<file path="config.mk">
export PLATFORM = asap7
export DESIGN_NAME = extreme_val_update
export DESIGN_NICKNAME = d
export VERILOG_FILES = /design/src/rtl/extreme_val_update_pkg.sv /design/src/rtl/extreme_val_fwd_hist.sv /design/src/rtl/extreme_val_update.sv
export SDC_FILE = /design/constraint.sdc
export NUM_CORES = 1
export LEC_CHECK = 0
export ABC_AREA = 1
export BUFFER_PORTS_ARGS = -buffer_cell BUFx2_ASAP7_75t_R
export CAP_MARGIN = 5
export CORE_UTILIZATION = 35
export CORNER = WC
export CTS_CLUSTER_DIAMETER = 20
export CTS_CLUSTER_SIZE = 40
export DETAILED_ROUTE_END_ITERATION = 16
export PLACE_DENSITY_LB_ADDON = 0.2
export SLEW_MARGIN = 20
export SYNTH_ARGS = -nofsm -noshare
export SYNTH_HDL_FRONTEND = slang
export SYNTH_SLANG_ARGS = --single-unit
export TNS_END_PERCENT = 20
</file>
<file path="constraint.sdc">
# times in ps, capacitances in fF
create_clock -name clk -period 1190 [get_ports clk]
set_input_delay 178.5 -clock clk [delete_from_list [all_inputs] [get_ports clk]]
set_output_delay 178.5 -clock clk [all_outputs]
set_load 5 [all_outputs]
</file>
<file path="src/rtl/extreme_val_update_pkg.sv">
// Shared definitions for the extreme-value feature record: field offsets,
// record layout and small helpers used by the cache, update stage and classifier.
package extreme_val_update_pkg;

   // Record geometry
   localparam int REC_W        = 192;
   localparam int VEC_W        = 160;
   localparam int FLD_W        = 8;

   // Bit offsets of each field inside the 192-bit record
   localparam int VEC_LSB      = 32;
   localparam int MAX_SIZE_LSB = 24;
   localparam int MIN_SIZE_LSB = 16;
   localparam int MAX_ARIT_LSB = 8;
   localparam int MIN_ARIT_LSB = 0;

   // Packed view of the record; declaration order gives the offsets above
   // (first member is the most significant).
   typedef struct packed {
      logic [VEC_W-1:0] vec;
      logic [FLD_W-1:0] max_size;
      logic [FLD_W-1:0] min_size;
      logic [FLD_W-1:0] max_arit;
      logic [FLD_W-1:0] min_arit;
   } feat_rec_t;

   // Flat vector -> structured record
   function automatic feat_rec_t rec_unpack(input logic [REC_W-1:0] flat);
      feat_rec_t rec;
      rec.vec      = flat[VEC_LSB      +: VEC_W];
      rec.max_size = flat[MAX_SIZE_LSB +: FLD_W];
      rec.min_size = flat[MIN_SIZE_LSB +: FLD_W];
      rec.max_arit = flat[MAX_ARIT_LSB +: FLD_W];
      rec.min_arit = flat[MIN_ARIT_LSB +: FLD_W];
      return rec;
   endfunction

   // Structured record -> flat vector
   function automatic logic [REC_W-1:0] rec_pack(input feat_rec_t rec);
      logic [REC_W-1:0] flat;
      flat                          = '0;
      flat[VEC_LSB      +: VEC_W]   = rec.vec;
      flat[MAX_SIZE_LSB +: FLD_W]   = rec.max_size;
      flat[MIN_SIZE_LSB +: FLD_W]   = rec.min_size;
      flat[MAX_ARIT_LSB +: FLD_W]   = rec.max_arit;
      flat[MIN_ARIT_LSB +: FLD_W]   = rec.min_arit;
      return flat;
   endfunction

   // Unsigned 8-bit max; ties return the stored value unchanged
   function automatic logic [FLD_W-1:0] max8(input logic [FLD_W-1:0] stored,
                                              input logic [FLD_W-1:0] sample);
      return (sample > stored) ? sample : stored;
   endfunction

   // Unsigned 8-bit min; ties return the stored value unchanged
   function automatic logic [FLD_W-1:0] min8(input logic [FLD_W-1:0] stored,
                                              input logic [FLD_W-1:0] sample);
      return (sample < stored) ? sample : stored;
   endfunction

endpackage

</file>
<file path="src/rtl/extreme_val_fwd_hist.sv">
// Write history used to forward in-flight results to the merge slot.
// Entry 0 is the write being presented this cycle (driven straight from the
// parent's write register); entries 1..HIST-1 are the previous valid writes,
// youngest first. The lookup returns the youngest entry whose address matches.
module extreme_val_fwd_hist
   import extreme_val_update_pkg::*;
#(
   parameter int ADDR_W = 12,
   parameter int HIST   = 4
) (
   input  logic              clk,
   input  logic              rst_n,
   input  logic              i_wr_v,
   input  logic [ADDR_W-1:0] i_wr_addr,
   input  logic [REC_W-1:0]  i_wr_data,
   input  logic [ADDR_W-1:0] i_lkp_addr,
   output logic              o_hit,
   output logic [REC_W-1:0]  o_data
);

   // Older entries (index 1 = most recent write before the current one)
   logic              r_v    [1:HIST-1];
   logic [ADDR_W-1:0] r_addr [1:HIST-1];
   logic [REC_W-1:0]  r_data [1:HIST-1];

   // Full view of the history including entry 0
   logic              w_v    [HIST];
   logic [ADDR_W-1:0] w_addr [HIST];
   logic [REC_W-1:0]  w_data [HIST];

   // Assemble the full history view, current write in slot 0
   always_comb begin
      w_v[0]    = i_wr_v;
      w_addr[0] = i_wr_addr;
      w_data[0] = i_wr_data;
      for (int k = 1; k < HIST; k++) begin
         w_v[k]    = r_v[k];
         w_addr[k] = r_addr[k];
         w_data[k] = r_data[k];
      end
   end

   // Age the history by one slot whenever a valid write is presented
   always_ff @(posedge clk) begin
      if (!rst_n) begin
         for (int k = 1; k < HIST; k++) begin
            r_v[k]    <= 1'b0;
            r_addr[k] <= '0;
            r_data[k] <= '0;
         end
      end else if (i_wr_v) begin
         for (int k = 1; k < HIST; k++) begin
            r_v[k]    <= w_v[k-1];
            r_addr[k] <= w_addr[k-1];
            r_data[k] <= w_data[k-1];
         end
      end
   end

   // Youngest-match mux: scan oldest to youngest so the youngest hit overrides
   always_comb begin
      o_hit  = 1'b0;
      o_data = '0;
      for (int k = HIST-1; k >= 0; k--) begin
         if (w_v[k] && (w_addr[k] == i_lkp_addr)) begin
            o_hit  = 1'b1;
            o_data = w_data[k];
         end
      end
   end

endmodule

</file>
<file path="src/rtl/extreme_val_update.sv">
// Read-modify-write stage behind the extreme-value cache. A packet descriptor
// accepted in cycle T issues a cache read in T+1, meets the returned history
// in the merge slot at T+1+RD_LAT, and its updated record is written back and
// presented to the classifier at T+2+RD_LAT. Same-flow hazards are covered by
// forwarding from the write history, so the stage never stalls.
//
// Valid semantics: pkt_v, rd_mem, i_rd_data_v, wea and o_upd_v are
// single-cycle qualifiers with no ready/backpressure; the payload beside a
// valid is meaningful only in the cycle the valid is 1. i_rd_data_v must
// arrive exactly RD_LAT cycles after rd_mem; any disagreement latches
// o_sync_err, and the merge is driven by the stage's own context valid.
module extreme_val_update
   import extreme_val_update_pkg::*;
#(
   parameter int ADDR_W = 12,
   parameter int RD_LAT = 2,
   parameter int HIST   = 4
) (
   input  logic              clk,
   input  logic              rst_n,
   // packet descriptors
   input  logic              pkt_v,
   input  logic              pkt_first,
   input  logic [ADDR_W-1:0] pkt_flow_id,
   input  logic [7:0]        pkt_size,
   input  logic [7:0]        pkt_arit,
   input  logic [159:0]      pkt_vec,
   // cache read port
   output logic              rd_mem,
   output logic [ADDR_W-1:0] rd_addr,
   input  logic [7:0]        i_max_pkt_size,
   input  logic [7:0]        i_min_pkt_size,
   input  logic [7:0]        i_max_pkt_arit,
   input  logic [7:0]        i_min_pkt_arit,
   input  logic [159:0]      i_vec_feature,
   input  logic              i_rd_data_v,
   // cache write-back port
   output logic [ADDR_W-1:0] wr_addr,
   output logic [191:0]      wr_data,
   output logic              wea,
   // classifier feed
   output logic              o_upd_v,
   output logic [ADDR_W-1:0] o_flow_id,
   output logic [191:0]      o_feature,
   output logic              o_sync_err
);

   // Per-packet context carried alongside the cache read
   typedef struct packed {
      logic              first;
      logic [ADDR_W-1:0] flow_id;
      logic [7:0]        size;
      logic [7:0]        arit;
      logic [VEC_W-1:0]  vec;
   } ctx_t;

   localparam int DEPTH = RD_LAT + 1;

   // Read issue registers
   logic              r_rd_mem;
   logic [ADDR_W-1:0] r_rd_addr;

   // Context shift pipe; the last stage is the merge slot
   logic              r_ctx_v [DEPTH];
   ctx_t              r_ctx   [DEPTH];

   // Write-back / classifier register
   logic              r_wea;
   logic [ADDR_W-1:0] r_wr_addr;
   logic [REC_W-1:0]  r_wr_data;

   logic              r_sync_err;

   // Combinational signals
   ctx_t              w_pkt_ctx;
   logic              w_slot_v;
   ctx_t              w_slot;
   logic              w_fwd_hit;
   logic [REC_W-1:0]  w_fwd_data;
   feat_rec_t         w_base;
   feat_rec_t         w_merged;

   // Bundle the incoming descriptor into a context word
   always_comb begin
      w_pkt_ctx         = '0;
      w_pkt_ctx.first   = pkt_first;
      w_pkt_ctx.flow_id = pkt_flow_id;
      w_pkt_ctx.size    = pkt_size;
      w_pkt_ctx.arit    = pkt_arit;
      w_pkt_ctx.vec     = pkt_vec;
   end

   // Issue the cache read one cycle after the descriptor is sampled
   always_ff @(posedge clk) begin
      if (!rst_n) begin
         r_rd_mem  <= 1'b0;
         r_rd_addr <= '0;
      end else begin
         r_rd_mem <= pkt_v;
         if (pkt_v) begin
            r_rd_addr <= pkt_flow_id;
         end
      end
   end

   // Carry packet context alongside the read for RD_LAT+1 cycles
   always_ff @(posedge clk) begin
      if (!rst_n) begin
         for (int s = 0; s < DEPTH; s++) begin
            r_ctx_v[s] <= 1'b0;
            r_ctx[s]   <= '0;
         end
      end else begin
         r_ctx_v[0] <= pkt_v;
         if (pkt_v) begin
            r_ctx[0] <= w_pkt_ctx;
         end
         for (int s = 1; s < DEPTH; s++) begin
            r_ctx_v[s] <= r_ctx_v[s-1];
            if (r_ctx_v[s-1]) begin
               r_ctx[s] <= r_ctx[s-1];
            end
         end
      end
   end

   assign w_slot_v = r_ctx_v[DEPTH-1];
   assign w_slot   = r_ctx[DEPTH-1];

   // Forwarding history; entry 0 is the write register presented this cycle
   extreme_val_fwd_hist #(
      .ADDR_W (ADDR_W),
      .HIST   (HIST)
   ) u_fwd_hist (
      .clk        (clk),
      .rst_n      (rst_n),
      .i_wr_v     (r_wea),
      .i_wr_addr  (r_wr_addr),
      .i_wr_data  (r_wr_data),
      .i_lkp_addr (w_slot.flow_id),
      .o_hit      (w_fwd_hit),
      .o_data     (w_fwd_data)
   );

   // Pick the base record (forwarded write wins over the cache) and merge
   always_comb begin
      w_base   = '0;
      w_merged = '0;
      if (w_fwd_hit) begin
         w_base = rec_unpack(w_fwd_data);
      end else begin
         w_base.vec      = i_vec_feature;
         w_base.max_size = i_max_pkt_size;
         w_base.min_size = i_min_pkt_size;
         w_base.max_arit = i_max_pkt_arit;
         w_base.min_arit = i_min_pkt_arit;
      end
      w_merged.vec = w_slot.vec;
      if (w_slot.first) begin
         w_merged.max_size = w_slot.size;
         w_merged.min_size = w_slot.size;
         w_merged.max_arit = w_slot.arit;
         w_merged.min_arit = w_slot.arit;
      end else begin
         w_merged.max_size = max8(w_base.max_size, w_slot.size);
         w_merged.min_size = min8(w_base.min_size, w_slot.size);
         w_merged.max_arit = max8(w_base.max_arit, w_slot.arit);
         w_merged.min_arit = min8(w_base.min_arit, w_slot.arit);
      end
   end

   // Register the merged record for write-back; bubbles only drop the strobe
   always_ff @(posedge clk) begin
      if (!rst_n) begin
         r_wea     <= 1'b0;
         r_wr_addr <= '0;
         r_wr_data <= '0;
      end else begin
         r_wea <= w_slot_v;
         if (w_slot_v) begin
            r_wr_addr <= w_slot.flow_id;
            r_wr_data <= rec_pack(w_merged);
         end
      end
   end

   // Latch any disagreement between returned data valid and the merge slot
   always_ff @(posedge clk) begin
      if (!rst_n) begin
         r_sync_err <= 1'b0;
      end else if (w_slot_v != i_rd_data_v) begin
         r_sync_err <= 1'b1;
      end
   end

   assign rd_mem     = r_rd_mem;
   assign rd_addr    = r_rd_addr;
   assign wea        = r_wea;
   assign wr_addr    = r_wr_addr;
   assign wr_data    = r_wr_data;
   assign o_upd_v    = r_wea;
   assign o_flow_id  = r_wr_addr;
   assign o_feature  = r_wr_data;
   assign o_sync_err = r_sync_err;

endmodule

</file>
<file path="asap7_excerpts/config.mk">
# Excerpt of asap7/config.mk
# The design's config.mk overrides what is set with ?=.
export DONT_USE_CELLS          = *x1p*_ASAP7* *xp*_ASAP7*
export DONT_USE_CELLS          += SDF* ICG*
export IO_PLACER_H             ?= M4
export IO_PLACER_V             ?= M5
export PLACE_DENSITY ?= 0.60
export MIN_ROUTING_LAYER       ?= M2
export MIN_CLK_ROUTING_LAYER   ?= M4
export MAX_ROUTING_LAYER       ?= M7
</file>
<file path="asap7_excerpts/tech.lef">
# Excerpt of asap7/lef/asap7_tech_1x_201209.lef
LAYER M1
  TYPE ROUTING ;
  DIRECTION VERTICAL ;
  PITCH 0.036 ;
  WIDTH 0.018 ;
END M1
LAYER M2
  TYPE ROUTING ;
  DIRECTION HORIZONTAL ;
  WIDTH 0.018 ;
  PITCH 0.045 0.036 ;
END M2
LAYER M3
  TYPE ROUTING ;
  DIRECTION VERTICAL ;
  PITCH 0.036 ;
  WIDTH 0.018 ;
END M3
LAYER M4
  TYPE ROUTING ;
  DIRECTION HORIZONTAL ;
  PITCH 0.048 ;
  WIDTH 0.024 ;
END M4
LAYER M5
  TYPE ROUTING ;
  DIRECTION VERTICAL ;
  PITCH 0.048 ;
  WIDTH 0.024 ;
END M5
LAYER M6
  TYPE ROUTING ;
  DIRECTION HORIZONTAL ;
  PITCH 0.064 ;
  WIDTH 0.032 ;
END M6
LAYER M7
  TYPE ROUTING ;
  DIRECTION VERTICAL ;
  PITCH 0.064 ;
  WIDTH 0.032 ;
  TYPE ROUTING ;
  DIRECTION VERTICAL ;
END M7
# Excerpt of asap7/lef/asap7sc7p5t_28_R_1x_220121a.lef
SITE asap7sc7p5t
  CLASS CORE ;
  SIZE 0.054 BY 0.270 ;
END asap7sc7p5t
</file>
<file path="asap7_excerpts/setRC.tcl">
# Excerpt of asap7/setRC.tcl
# Resistance in kohm and capacitance in fF, per um of wire. Final timing uses extracted values instead.
set_layer_rc -layer M2 -resistance 4.62311E-02 -capacitance 1.84542E-01
set_layer_rc -layer M3 -resistance 3.63251E-02 -capacitance 1.53955E-01
set_layer_rc -layer M4 -resistance 2.03083E-02 -capacitance 1.89434E-01
set_layer_rc -layer M5 -resistance 1.93005E-02 -capacitance 1.71593E-01
set_layer_rc -layer M6 -resistance 1.18619E-02 -capacitance 1.76146E-01
set_layer_rc -layer M7 -resistance 1.25311E-02 -capacitance 1.47030E-01
set_wire_rc -signal -resistance 3.23151E-02 -capacitance 1.73323E-01
set_wire_rc -clock -resistance 5.13971E-02 -capacitance 1.44549E-01
</file>
<file path="asap7_excerpts/cells.lib">
/* Parts of the Liberty data used for synthesis and timing (excerpt, values as in the source).
   Cells: for some kinds of gate, the type with the most instances after synthesis of run 1. It also
   covers part of the worst setup path after synthesis of run 1. Delay tables are given for some
   arcs of that path. Where several tables fit an arc's edges, the slowest sets its delay; tables
   that set no delay on this path are left out. Further tables are examples, with their first few
   index points only. Units and nominal conditions, the same in each file, are given once. Other
   cells, attributes and tables are omitted. */
/* asap7/lib/NLDM/asap7sc7p5t_INVBUF_RVT_SS_nldm_220122.lib.gz */
library (asap7sc7p5t_INVBUF_RVT_SS_nldm_211120) {
  delay_model : table_lookup;
  capacitive_load_unit (1,ff);
  leakage_power_unit : "1pW";
  time_unit : "1ps";
  voltage_unit : "1V";
  nom_temperature : 100;
  nom_voltage : 0.63;
  operating_conditions (PVT_0P63V_100C) {
    process : 1;
    temperature : 100;
    voltage : 0.63;
  }
  lu_table_template (delay_template_7x7_x1) {
    variable_1 : input_net_transition;
    variable_2 : total_output_net_capacitance;
  }
  cell (BUFx2_ASAP7_75t_R) {
    area : 0.0729;
    leakage_power () {
      value : 1885.9;
    }
    pin (Y) {
      direction : output;
      function : "A";
      max_capacitance : 92.16;
    }
    pin (A) {
      direction : input;
      capacitance : 0.5065;
      rise_capacitance : 0.5065;
      fall_capacitance : 0.506375;
    }
  }
  cell (BUFx6f_ASAP7_75t_R) {
    area : 0.1458;
    pin (Y) {
      direction : output;
      function : "A";
      max_capacitance : 184.32;
      timing () {
        related_pin : "A";
        timing_sense : positive_unate;
        timing_type : combinational;
        cell_rise (delay_template_7x7_x1) {
          index_1 ("5, 10, 20, 40, 80, 160, 320");
          index_2 ("2.88, 5.76, 11.52, 23.04, 46.08, 92.16, 184.32");
          values ( \
            "20.5335, 24.3213, 31.0418, 43.7513, 68.6791, 118.332, 217.476", \
            "22.4354, 26.2877, 32.9521, 45.683, 70.6435, 120.283, 219.439", \
            "26.0903, 29.8465, 36.5101, 49.2132, 74.2049, 123.891, 223.056", \
            "32.6793, 36.4116, 43.1712, 55.8653, 80.8319, 130.511, 229.672", \
            "41.9632, 45.89, 52.7456, 65.4894, 90.5078, 140.126, 239.295", \
            "55.0518, 59.2984, 66.3618, 79.146, 104.113, 153.693, 252.871", \
            "72.2747, 77.3622, 84.9622, 97.9026, 122.668, 172.183, 271.924" \
          );
        }
      }
    }
    pin (A) {
      direction : input;
      capacitance : 1.11924;
      rise_capacitance : 1.11924;
      fall_capacitance : 1.11802;
    }
  }
  cell (INVx1_ASAP7_75t_R) {
    area : 0.04374;
    leakage_power () {
      value : 707.158;
    }
    pin (Y) {
      direction : output;
      function : "!A";
      max_capacitance : 46.08;
    }
    pin (A) {
      direction : input;
      capacitance : 0.578766;
      rise_capacitance : 0.578766;
      fall_capacitance : 0.578112;
    }
  }
}
/* asap7/lib/NLDM/asap7sc7p5t_OA_RVT_SS_nldm_211120.lib.gz */
library (asap7sc7p5t_OA_RVT_SS_nldm_211120) {
  cell (OAI21x1_ASAP7_75t_R) {
    area : 0.11664;
    leakage_power () {
      value : 1909.21;
    }
    pin (Y) {
      direction : output;
      function : "(!A1 * !A2) + (!B)";
      max_capacitance : 46.08;
    }
    pin (A1) {
      direction : input;
      capacitance : 1.02824;
      rise_capacitance : 1.02824;
      fall_capacitance : 1.01848;
    }
    pin (A2) {
      direction : input;
      capacitance : 0.874367;
      rise_capacitance : 0.874367;
      fall_capacitance : 0.872499;
    }
    pin (B) {
      direction : input;
      capacitance : 1.16756;
      rise_capacitance : 1.16664;
      fall_capacitance : 1.16756;
    }
  }
}
/* asap7/lib/NLDM/asap7sc7p5t_SEQ_RVT_SS_nldm_220123.lib */
library (asap7sc7p5t_SEQ_RVT_SS_nldm_220123) {
  power_lut_template (passive_power_template_7x1) {
    variable_1 : input_transition_time;
  }
  cell (DFFHQNx1_ASAP7_75t_R) {
    area : 0.2916;
    leakage_power () {
      value : 3148.24;
    }
    pin (QN) {
      direction : output;
      function : "IQN";
      max_capacitance : 46.08;
    }
    pin (CLK) {
      direction : input;
      capacitance : 0.446638;
      rise_capacitance : 0.446567;
      fall_capacitance : 0.446638;
      internal_power () {
        when : "(!D * !QN)";
        fall_power (passive_power_template_7x1) {
          index_1 ("5, 10");
          values ( \
            "0.451302, 0.449199" \
          );
        }
      }
    }
    pin (D) {
      direction : input;
      capacitance : 0.524726;
      rise_capacitance : 0.524726;
      fall_capacitance : 0.518657;
    }
    ff (IQN,IQNN) {
      clocked_on : "CLK";
      next_state : "!D";
    }
  }
}
/* asap7/lib/NLDM/asap7sc7p5t_SIMPLE_RVT_SS_nldm_211120.lib.gz */
library (asap7sc7p5t_SIMPLE_RVT_SS_nldm_211120) {
  lu_table_template (delay_template_7x7_x1) {
    variable_1 : input_net_transition;
    variable_2 : total_output_net_capacitance;
  }
  cell (NAND2x2_ASAP7_75t_R) {
    area : 0.1458;
    pin (Y) {
      direction : output;
      function : "(!A) + (!B)";
      max_capacitance : 92.16;
      timing () {
        related_pin : "B";
        timing_sense : negative_unate;
        timing_type : combinational;
        cell_rise (delay_template_7x7_x1) {
          index_1 ("5, 10, 20, 40, 80, 160, 320");
          index_2 ("1.44, 2.88, 5.76, 11.52, 23.04, 46.08, 92.16");
          values ( \
            "12.5531, 17.464, 26.9056, 45.491, 82.4488, 156.264, 303.832", \
            "14.2328, 19.1879, 28.5666, 47.2106, 84.1938, 158.037, 305.62", \
            "17.7064, 22.496, 32.0957, 50.7864, 87.796, 161.614, 309.143", \
            "23.2688, 29.5775, 39.4848, 58.0699, 95.0399, 168.9, 316.62", \
            "31.0298, 39.5017, 52.8463, 73.075, 109.878, 183.916, 331.318", \
            "41.5587, 53.3511, 71.7059, 99.4374, 140.659, 214.052, 361.348", \
            "56.8336, 72.1431, 97.1598, 135.037, 192.07, 276.073, 422.826" \
          );
        }
      }
    }
    pin (A) {
      direction : input;
      capacitance : 1.79122;
      rise_capacitance : 1.79122;
      fall_capacitance : 1.73033;
    }
    pin (B) {
      direction : input;
      capacitance : 1.91095;
      rise_capacitance : 1.91095;
      fall_capacitance : 1.90864;
    }
  }
  cell (XOR2x2_ASAP7_75t_R) {
    area : 0.16038;
    pin (Y) {
      direction : output;
      function : "(A * !B) + (!A * B)";
      max_capacitance : 92.16;
      timing () {
        related_pin : "B";
        timing_sense : negative_unate;
        timing_type : combinational;
        when : "A";
        cell_rise (delay_template_7x7_x1) {
          index_1 ("5, 10, 20, 40, 80, 160, 320");
          index_2 ("1.44, 2.88, 5.76, 11.52, 23.04, 46.08, 92.16");
          values ( \
            "48.0497, 54.0224, 64.3337, 83.3886, 120.534, 194.388, 341.919", \
            "49.7618, 55.7399, 66.0487, 85.1053, 122.241, 196.098, 343.629", \
            "53.2917, 59.2748, 69.5745, 88.6406, 125.774, 199.636, 347.158", \
            "59.9333, 65.8999, 76.2168, 95.2754, 132.416, 206.286, 353.81", \
            "69.838, 75.7896, 86.1243, 105.15, 142.285, 216.159, 363.678", \
            "83.8464, 89.8655, 100.182, 119.226, 156.364, 230.307, 377.755", \
            "102.934, 108.948, 119.326, 138.453, 175.631, 249.431, 397.015" \
          );
        }
      }
    }
    pin (A) {
      direction : input;
      capacitance : 0.847255;
      rise_capacitance : 0.783507;
      fall_capacitance : 0.847255;
    }
    pin (B) {
      direction : input;
      capacitance : 0.901156;
      rise_capacitance : 0.901156;
      fall_capacitance : 0.893152;
    }
  }
}
</file>
# The excerpt's cells in the synthesized netlist of run 1
# cell n total_area_um2
set synth_cells_by_type {}
lappend synth_cells_by_type {DFFHQNx1 923 269.147}
lappend synth_cells_by_type {INVx1 607 26.550}
lappend synth_cells_by_type {OAI21x1 525 61.236}
lappend synth_cells_by_type {BUFx2 486 35.429}
lappend synth_cells_by_type {XOR2x2 44 7.057}
lappend synth_cells_by_type {NAND2x2 19 2.770}
lappend synth_cells_by_type {BUFx6f 8 1.166}
lappend synth_cells_by_type {{other types (26)} 1583 173.152}
lappend synth_cells_by_type {{all cells} 4195 576.508}

# Slew, load and delay along the worst setup path after synthesis of run 1
# Ideal clock, no wire load.
dict set report synth_launch {
  path_kind {register to register}
  launch_clk_at_ps 0.0
}
# cell pins edges input_slew_ps fanout output_load_fF cell_delay_ps out_arrival_ps
set synth_arcs {}
lappend synth_arcs {DFFHQNx1 {CLK -> QN} {rise -> fall} 0.0 1 1.12 71.7 71.7}
lappend synth_arcs {BUFx6f {A -> Y} {fall -> fall} 35.8 7 6.04 37.9 109.7}
lappend synth_arcs {XOR2x2 {B -> Y} {fall -> rise} 17.9 2 2.12 55.4 165.1}
lappend synth_arcs {NOR2x1 {B -> Y} {rise -> fall} 24.6 1 0.92 17.8 182.9}
lappend synth_arcs {NAND2x1 {B -> Y} {fall -> rise} 31.4 1 1.76 28.5 211.4}
lappend synth_arcs {NOR2x2 {A -> Y} {rise -> fall} 35.8 3 3.39 28.0 239.4}
lappend synth_arcs {NAND2x2 {B -> Y} {fall -> rise} 29.2 8 7.57 41.4 280.8}
lappend synth_arcs {NAND2x2 {A -> Y} {rise -> fall} 66.0 4 4.79 31.9 312.6}
lappend synth_arcs {NOR2x2 {B -> Y} {fall -> rise} 34.5 10 10.42 50.4 363.0}
lappend synth_arcs {BUFx6f {A -> Y} {rise -> rise} 81.7 10 8.68 49.6 412.7}
lappend synth_arcs {AOI21x1 {A2 -> Y} {rise -> fall} 28.8 2 1.81 21.7 434.4}
lappend synth_arcs {AOI21x1 {A2 -> Y} {fall -> rise} 27.0 2 1.49 25.4 459.8}
lappend synth_arcs {NOR2x1 {A -> Y} {rise -> fall} 35.2 1 0.89 23.2 483.0}
lappend synth_arcs {NAND2x1 {A -> Y} {fall -> rise} 22.2 2 2.04 29.8 512.9}
lappend synth_arcs {OAI21x1 {A2 -> Y} {rise -> fall} 40.5 1 0.88 19.8 532.7}
lappend synth_arcs {AOI21x1 {A2 -> Y} {fall -> rise} 21.8 1 0.87 20.2 552.9}
lappend synth_arcs {OAI21x1 {A2 -> Y} {rise -> fall} 26.0 5 3.08 27.0 579.9}
lappend synth_arcs {BUFx6f {A -> Y} {fall -> fall} 41.3 10 8.43 42.0 621.9}
lappend synth_arcs {AND2x2 {B -> Y} {fall -> fall} 21.9 1 1.02 33.0 655.0}
lappend synth_arcs {OAI21x1 {A1 -> Y} {fall -> rise} 13.7 1 0.52 16.4 671.3}
dict set report synth_capture {
  arrival_ps 671.3
  t_required_ps 1160.0
  slack_ps 488.7
}

==> results of run 1 <==
## flip-flops by register name, summed over array words and instances (netlist names)
name	flops
u_fwd_hist.r_data	96
r_ctx_v	3
rd_addr	12
o_upd_v	1
o_sync_err	1
u_fwd_hist.r_addr	36
o_flow_id	12
r_ctx	567
o_feature	192
u_fwd_hist.r_v	3
## per-stage QoR
stage | area [um2] | util (%)
global placement | 602 | 36.6
global route | 617 | 37.6
detailed placement | 603 | 36.7
finish | 617 | 37.6
floorplan | 577 | -
CTS | 612 | 37.2
## worst max-delay path, delay by kind of cell (launching register included)
family                    cells  cell delay, ps
and+or+nand+nor              11             413
AOI/OAI and AO/OA             4             183
DFF                           1             146
buffers and inverters         3             140
xor gates and xnor gates      1              80
## cell families after synthesis
kind of cell	count (synthesis)	share of synthesized area, %
XOR/XNOR	78	2.17
flip-flops	923	46.7
buffers and inverters	1123	11.4
AND/OR/NAND/NOR	949	15.4
AO/OA/AOI/OAI	1122	24.4
## final timing paths
check	start	depth (start not counted)	slack (ps)	endpoint
setup / recovery	r_ctx[0][565]	19	175	o_feature[25]
hold / removal	pkt_arit[5]	3	41	r_ctx[0][165]
setup reg to reg	r_ctx[0][565]	19	175	o_feature[25]
hold reg to reg	r_ctx[0][273]	1	75	r_ctx[0][273]
## final cells by class
cell class / count / area (um2) / share of cell area [%]
timing repair buffer: 733 / 59.3 / 9.60
clock inverter: 2 / 0.991 / 0.161
inverter: 609 / 26.8 / 4.34
sequential: 923 / 269 / 43.6
multi-input combinational: 2149 / 242 / 39.2
clock buffer: 27 / 8.22 / 1.33
tap: 376 / 11.0 / 1.78
## power by group through the flow
| stage | logic (mW) | registers (mW) | clock network, mW |
|---|---|---|---|
| 6_report | 0.150 | 0.783 | 0.342 |
| 5_1_grt | 0.159 | 0.784 | 0.369 |
| 4_1_cts | 0.148 | 0.783 | 0.352 |
| 3_5_place_dp | 0.148 | 0.813 | 0 |
| 3_3_place_gp | 0.147 | 0.813 | 0 |
| 2_1_floorplan | 0.123 | 0.808 | 0 |
## per-layer routing
layer / vias to the layer above / global-route usage, % / share of wire, %
M1: 14046 / - / -
M5: 0 / 1.66 / 3.5
M4: 398 / 2.66 / 7.9
M3: 1575 / 16.2 / 44
M6: 0 / 0 / 0
M2: 20142 / 22.2 / 44
M7: - / 0 / 0
## cells in the final DEF (no fill, tap or decap), types with 38 or more instances in the layout
cell	count
OAI22x1	178
OAI21x1	525
AO22x1	330
INVx1	604
AOI21x1	55
BUFx2	676
NOR2x1	93
NAND3x1	38
XOR2x2	44
DFFHQNx1	923
NAND2x1	340
OR3x1	380
==> flow_summary.json, run 1 <==
{
  "cts_root_buffer": "BUFx8",
  "grt_max_degree": 105,
  "dieHeight_um": 42.6,
  "drive_gt1_share_pct": 20.8,
  "cts_made_buffers": 27,
  "timing.setup.tns_ps": 0,
  "status": "finished, final reports clean",
  "yosysUniqueCellTypes": 33,
  "grt_pass1_vias": 32948,
  "first_pass_iters": 4,
  "slew_viol_final": 0,
  "first_iter_violations": 652,
  "ant_nets": 0,
  "critPathMaxFanout": 16,
  "m3_length_um": 5990,
  "clock_latency_ps": 165,
  "ys_top_cells_by_count": "DFFHQNx1, INVx1, OAI21x1",
  "dp_cells": 4769,
  "arrival_ps": 1148,
  "rsz0062_at_grt": "false",
  "wl_per_cell_um": 2.82,
  "route.detailed.drc": 0,
  "syn_inst": 4195,
  "start_util_pct": 35.1,
  "synth_area_um2": 577,
  "cts_resized": 0,
  "synth_nets": 4580,
  "setup.worst_path.end_class": "flip-flop",
  "synthArstFlopShare_pct": 0,
  "p_leak_nw": 7930,
  "finalSetupViolCount": 0,
  "max_slew_margin_pct": 24.0,
  "cp_slowest_cell": "DFFHQNx1",
  "worstSetupPathType": "reg -> reg",
  "yosys_warnings": 5,
  "crit_path_start_kind": "flip-flop",
  "synth_flop_cell": "DFFHQNx1",
  "cts_tree": "built",
  "via_per_inst": 7.50,
  "cts_buffer_depth": 3,
  "switching_share_pct": 26.1,
  "antennaDiodeCount": 0,
  "drv_cap": 0,
  "power_frac_seq_pct": 61.4,
  "grt_overflow_total": 0,
  "synth_area_leader_cell": "DFFHQNx1",
  "die_x_um": 42.6,
  "h-tree-depth": 1,
  "yosysMostFrequentCell": "DFFHQNx1",
  "crit_chain": "XNOR2x2 -> NAND2x1 -> NOR2x1 -> NAND2x1 -> NOR2x2 -> NOR2x2 -> NOR2x2 -> BUFx2 -> NAND2x2 -> INVx1 -> OAI21x1 -> NAND2x1 -> NAND2x1 -> NOR2x1 -> INVx1 -> NOR2x1 -> OAI21x1 -> OAI21x1 -> OAI21x1",
  "postCtsSetupBuffers": 0,
  "fp.coreArea_um2": 1640,
  "die_area_um2": 1810,
  "ys_ff_latch": 923,
  "fillers": 7786,
  "wl_m2_um": 6030,
  "crit_path_max_incr_delay_ps": 146,
  "synth_area_per_cell_um2": 0.137,
  "synth-seq-area-share_pct": 46.7,
  "required_ps": 1324,
  "finalClockSkew_ps": 21.7,
  "synthToLayoutAreaGrowth_pct": 7.08,
  "final_cells": 4819,
  "setup_ws_ps": 175,
  "place_ws_ps": 184,
  "hold_slack_ps": 41.0,
  "synth_top_area_share_pct": 46.7,
  "p_int_uw": 934,
  "ios": 809,
  "synthTopCellsByArea": "DFFHQNx1, OAI21x1, AO22x1",
  "final-hold-violation-count": 0,
  "grt_usage_pct": 8.70,
  "p_total_mw": 1.27,
  "path_clk_slew_ps": 50,
  "period_needed_ps": 1015,
  "fin_crit_sh_pct": 85.3,
  "min_path_type": "in -> reg",
  "final_nets": 4828,
  "fmax_mhz": 985,
  "combPwrFrac_pct": 11.8,
  "wl_m4_um": 1080,
  "routed_wl_um": 13600,
  "worst_pin_slew_ps": 243,
  "power_density_nw_per_um2": 2070,
  "hpwl_um": 9350,
  "num_vias": 36161,
  "p_clk_share_pct": 26.8,
  "rows": 150,
  "switching_power_uw": 333,
  "hold_buffers": 0,
  "clock_sinks": 923,
  "grt_pass1_wl_um": 19900,
  "port_buffers": 648,
  "gp_congestion": 0.562,
  "ir_worst_vdd_mv": 1.17
}
Note: power is estimated with default switching activity, not from simulation.
==> inputs of run 2 (changes only) <==
CORE_ASPECT_RATIO = 0.8   (was default)
SKIP_CTS_REPAIR_TIMING = 1   (was default)
SLEW_MARGIN = 25   (was 20)
==> flow_summary.json, run 2 (same netlist as run 1, synthesis figures left out) <==
{
  "cts_root_buffer": "BUFx16f",
  "ios": 809,
  "grt_max_degree": 108,
  "start_util_pct": 35.2,
  "antennaDiodeCount": 0,
  "grt_pass1_vias": 32147,
  "ant_nets": 0,
  "largest_reg_flops": 567,
  "worstSetupPathType": "reg -> reg",
  "wl_per_cell_um": 2.84,
  "period_needed_ps": 1023,
  "port_buffers": 648,
  "fillers": 7751,
  "hold_depth": 3,
  "design_area_um2": 623,
  "first_iter_violations": 709,
  "final-hold-violation-count": 0,
  "setup.worst_path.end_class": "flip-flop",
  "power_density_nw_per_um2": 2150,
  "hpwl_um": 9790,
  "finalSetupViolCount": 0,
  "layout_commonest_cell": "DFFHQNx1",
  "regMostFlops": "r_ctx",
  "cts_tree": "built",
  "crit_path_start_kind": "flip-flop",
  "die_area_um2": 1810,
  "place_area_um2": 603,
  "grt_overflow_total": 0,
  "path_clk_slew_ps": 42,
  "rows": 134,
  "required_ps": 1290,
  "clock_latency_ps": 131,
  "drv_cap": 0,
  "synthToLayoutAreaGrowth_pct": 8.06,
  "dieHeight_um": 38.3,
  "min_path_type": "in -> reg",
  "gp_congestion": 0.547,
  "timing.setup.tns_ps": 0,
  "first_pass_iters": 6,
  "finalClockSkew_ps": 17.3,
  "hold_slack_ps": 73.9,
  "status": "finished, final reports clean",
  "fmax_mhz": 977,
  "arrival_ps": 1124,
  "worst_pin_slew_ps": 230,
  "cts_buffer_depth": 3,
  "die_x_um": 47.4,
  "fp.coreArea_um2": 1640,
  "p_leak_nw": 8070,
  "ir_worst_vdd_mv": 1.40,
  "slew_viol_final": 0,
  "final_cell_mix": "DFFHQNx1, BUFx2, INVx1, OAI21x1, OR3x1",
  "h-tree-depth": 1,
  "crit_chain": "XNOR2x2 -> NAND3x1 -> NOR2x1 -> NAND2x2 -> BUFx2 -> INVx2 -> NAND2x1 -> NAND2x1 -> AOI21x1 -> AOI21x1 -> NOR2x1 -> NAND2x1 -> OAI21x1 -> AOI21x1 -> OAI21x1 -> OAI21x1 -> OAI21x1",
  "crit_path_max_incr_delay_ps": 142,
  "via_per_inst": 7.49,
  "dp_cells": 4736,
  "clock_sinks": 923,
  "reg2reg_depth": 17,
  "worst_path_most_repeated_cell": "OAI21x1",
  "cp_slowest_cell": "INVx2",
  "final_cells": 4792,
  "rsz0062_at_grt": "false",
  "routed_wl_um": 13600,
  "critPathMaxFanout": 21,
  "grt_usage_pct": 8.70,
  "final_nets": 4840,
  "fin_crit_sh_pct": 86.0,
  "cts_made_buffers": 27,
  "drive_gt1_share_pct": 21.0,
  "grt_pass1_wl_um": 19900,
  "route.detailed.drc": 0,
  "num_vias": 35873,
  "max_slew_margin_pct": 28.1
}
## run 2: cell types whose count changed in the layout (fill, tap and decap cells not counted), sizes merged
cell / before / now
BUF: 760 / 772
CKINVDC: 2 / 3
## run 2: where the power goes
group          leakage [nW]  switching, mW  total [mW]  internal (mW)
registers              2400         0.0208       0.784          0.761
clock network           275          0.225       0.403          0.178
logic                  5400         0.0901       0.152         0.0569
total                  8070          0.335        1.34          0.996
## run 2: area by class of cell
cell class / instances / area, um2 / area share [%]
tap: 336 / 9.80 / 1.57
clock inverter: 3 / 1.34 / 0.215
inverter: 609 / 26.8 / 4.30
sequential: 923 / 269 / 43.2
clock buffer: 27 / 11.5 / 1.84
multi-input combinational: 2149 / 242 / 38.8
timing repair buffer: 745 / 62.5 / 10.0
## run 2: per-layer routing
layer | track usage (%) | vias to the layer above | wire length (um)
M4 | 2.66 | 504 | 968
M7 | 0 | - | 0
M5 | 1.93 | 0 | 539
M1 | - | 14071 | -
M6 | 0 | 0 | 0
M3 | 16.5 | 1433 | 6110
M2 | 21.6 | 19865 | 5980
## run 2: final timing paths
path                               startpoint             to  slack, ps
worst max register to register  r_ctx[0][561]  o_feature[13]        167
worst min-delay path               pkt_vec[3]    r_ctx[0][3]         74
worst max-delay path            r_ctx[0][561]  o_feature[13]        167
worst min register to register  r_ctx[0][274]  r_ctx[0][274]         75
## run 2: through the flow
step	power (mW)	utilization, %	setup WS (ps)
after floorplan	0.931	-	489
after global placement	0.959	36.7	186
after detailed placement	0.962	36.8	179
after CTS	1.35	37.6	166
after global routing	1.37	38.0	124
final	1.34	38.0	167
## run 2: worst max-delay path: cells and delay by family, from the launching register on
kind	cells	cell delay [ps]
simple gates	7	226
compound gates	7	263
flops	1	137
xor+xnor	1	78
buf+inv	2	260
==> inputs of run 3 (changes only) <==
SYNTH_HIERARCHICAL = 1   (was default)
SYNTH_MINIMUM_KEEP_SIZE = 0   (was default)
==> flow_summary.json, run 3 <==
{
  "wl_per_cell_um": 2.75,
  "via_per_inst": 7.45,
  "synthToLayoutAreaGrowth_pct": 6.85,
  "final-hold-violation-count": 0,
  "finalSetupViolCount": 0,
  "synth_area_per_cell_um2": 0.134,
  "endpoint": "o_feature[25]",
  "first_pass_iters": 6,
  "setup.worst_path.end_class": "flip-flop",
  "ant_nets": 0,
  "period_needed_ps": 1005,
  "cts_root_buffer": "BUFx16f",
  "rr_endpoint": "o_feature[25]",
  "drive_gt1_share_pct": 19.9,
  "clock_sinks": 923,
  "dp_cells": 4873,
  "p_leak_nw": 8160,
  "grt_overflow_total": 0,
  "fp.coreArea_um2": 1670,
  "fmax_mhz": 995,
  "min_path_type": "in -> reg",
  "drv_cap": 0,
  "power_density_nw_per_um2": 2140,
  "synth_area_um2": 585,
  "path_clk_slew_ps": 46,
  "synth_nets": 4745,
  "slew_viol_final": 0,
  "cts_made_buffers": 27,
  "p_total_mw": 1.34,
  "die_area_um2": 1840,
  "port_buffers": 648,
  "dieHeight_um": 38.6,
  "critPathMaxFanout": 24,
  "arrival_ps": 1106,
  "reg2reg_depth": 18,
  "route.detailed.drc": 0,
  "final_util_pct": 37.5,
  "grt_pass1_vias": 32408,
  "clock_latency_ps": 135,
  "design_area_um2": 625,
  "die_x_um": 47.7,
  "finalClockSkew_ps": 16.4,
  "first_iter_violations": 561,
  "syn_inst": 4360,
  "crit_path_start_kind": "flip-flop",
  "grt_pass1_wl_um": 19800,
  "start_util_pct": 35.1,
  "r2r_slack_ps": 185,
  "regMostFlops": "r_ctx",
  "fin_crit_sh_pct": 84.4,
  "antennaDiodeCount": 0,
  "place_area_um2": 608,
  "worst_pin_slew_ps": 240,
  "final_cell_mix": "DFFHQNx1, BUFx2, INVx1, OAI21x1, OR3x1",
  "worstSetupPathType": "reg -> reg",
  "hpwl_um": 9870,
  "final_nets": 4964,
  "num_vias": 36612,
  "h-tree-depth": 1,
  "max_slew_margin_pct": 25.1,
  "r2r-start": "r_ctx[0][560]",
  "status": "finished, final reports clean",
  "yosys_warnings": 38,
  "ir_worst_vdd_mv": 1.33,
  "rows": 135,
  "largest_reg_flops": 567,
  "routed_wl_um": 13500,
  "required_ps": 1291,
  "cts_tree": "built",
  "grt_max_degree": 104,
  "critPathLaunch": "r_ctx[0][560]",
  "rsz0062_at_grt": "false",
  "gp_congestion": 0.546,
  "ios": 809,
  "grt_usage_pct": 8.52,
  "final_cells": 4917,
  "layout_commonest_cell": "DFFHQNx1",
  "timing.setup.tns_ps": 0,
  "cts_buffer_depth": 3
}
run 3: power by group:
group / total (mW) / leakage, nW / switching, mW / internal, mW
registers: 0.783 / 2400 / 0.0194 / 0.761
logic: 0.154 / 5490 / 0.0943 / 0.0547
clock network: 0.400 / 272 / 0.223 / 0.177
total: 1.34 / 8160 / 0.336 / 0.993
run 3: worst min-delay path by stage:
stage | cells after the start | from | end | slack [ps]
finish | 3 | pkt_vec[70] | r_ctx[0][70] | 72
global route | 3 | pkt_vec[70] | r_ctx[0][70] | 61
CTS | 3 | pkt_vec[153] | r_ctx[0][153] | 62
detailed placement | 1 | r_ctx[0][207] | r_ctx[0][207] | 76
global placement | 1 | r_ctx[0][207] | r_ctx[0][207] | 75
floorplan | 1 | r_ctx[0][202] | r_ctx[0][202] | 73
run 3: routing by layer:
layer  vias up  track usage [%]  wire (um)
M1       14433                -          -
M2       20305             21.7       6030
M3        1397             15.7       5920
M4         461             2.23        880
M5           8             2.33        686
M6           8                0          0
M7           -                0          0
run 3: metrics by stage:
stage          worst slack (ps)  hold WS [ps]
5_1_grt                     131          61.0
3_5_place_dp                190          75.7
6_report                    185          72.3
4_1_cts                     172          61.7
2_1_floorplan               408          73.4
3_3_place_gp                193          74.8
run 3: worst max-delay path, cell delays in order, from the launching register on:
cell,delay (ps)
DFFHQNx1,90
INVx1,80
INVx2,45
AOI22x1,31
NAND2x1,20
NOR2x1,19
NAND2x1,21
NOR2x2,80
OR3x1,88
BUFx2,113
NOR2x1,73
OAI21x1,51
NAND2x2,26
NOR2x2,29
AND2x4,34
NAND2x1,15
AOI21x1,74
NOR2x1,44
OAI21x1,25
run 3: layout make-up:
class / count / area (um2)
multi-input cells: 2228 / 245
clock buffers: 27 / 11.5
inverters: 664 / 29.4
well taps: 338 / 9.86
fillers: 7809 / 1040
flip-flops and latches: 923 / 269
repair buffers: 735 / 59.2
clock inverters: 2 / 0.991
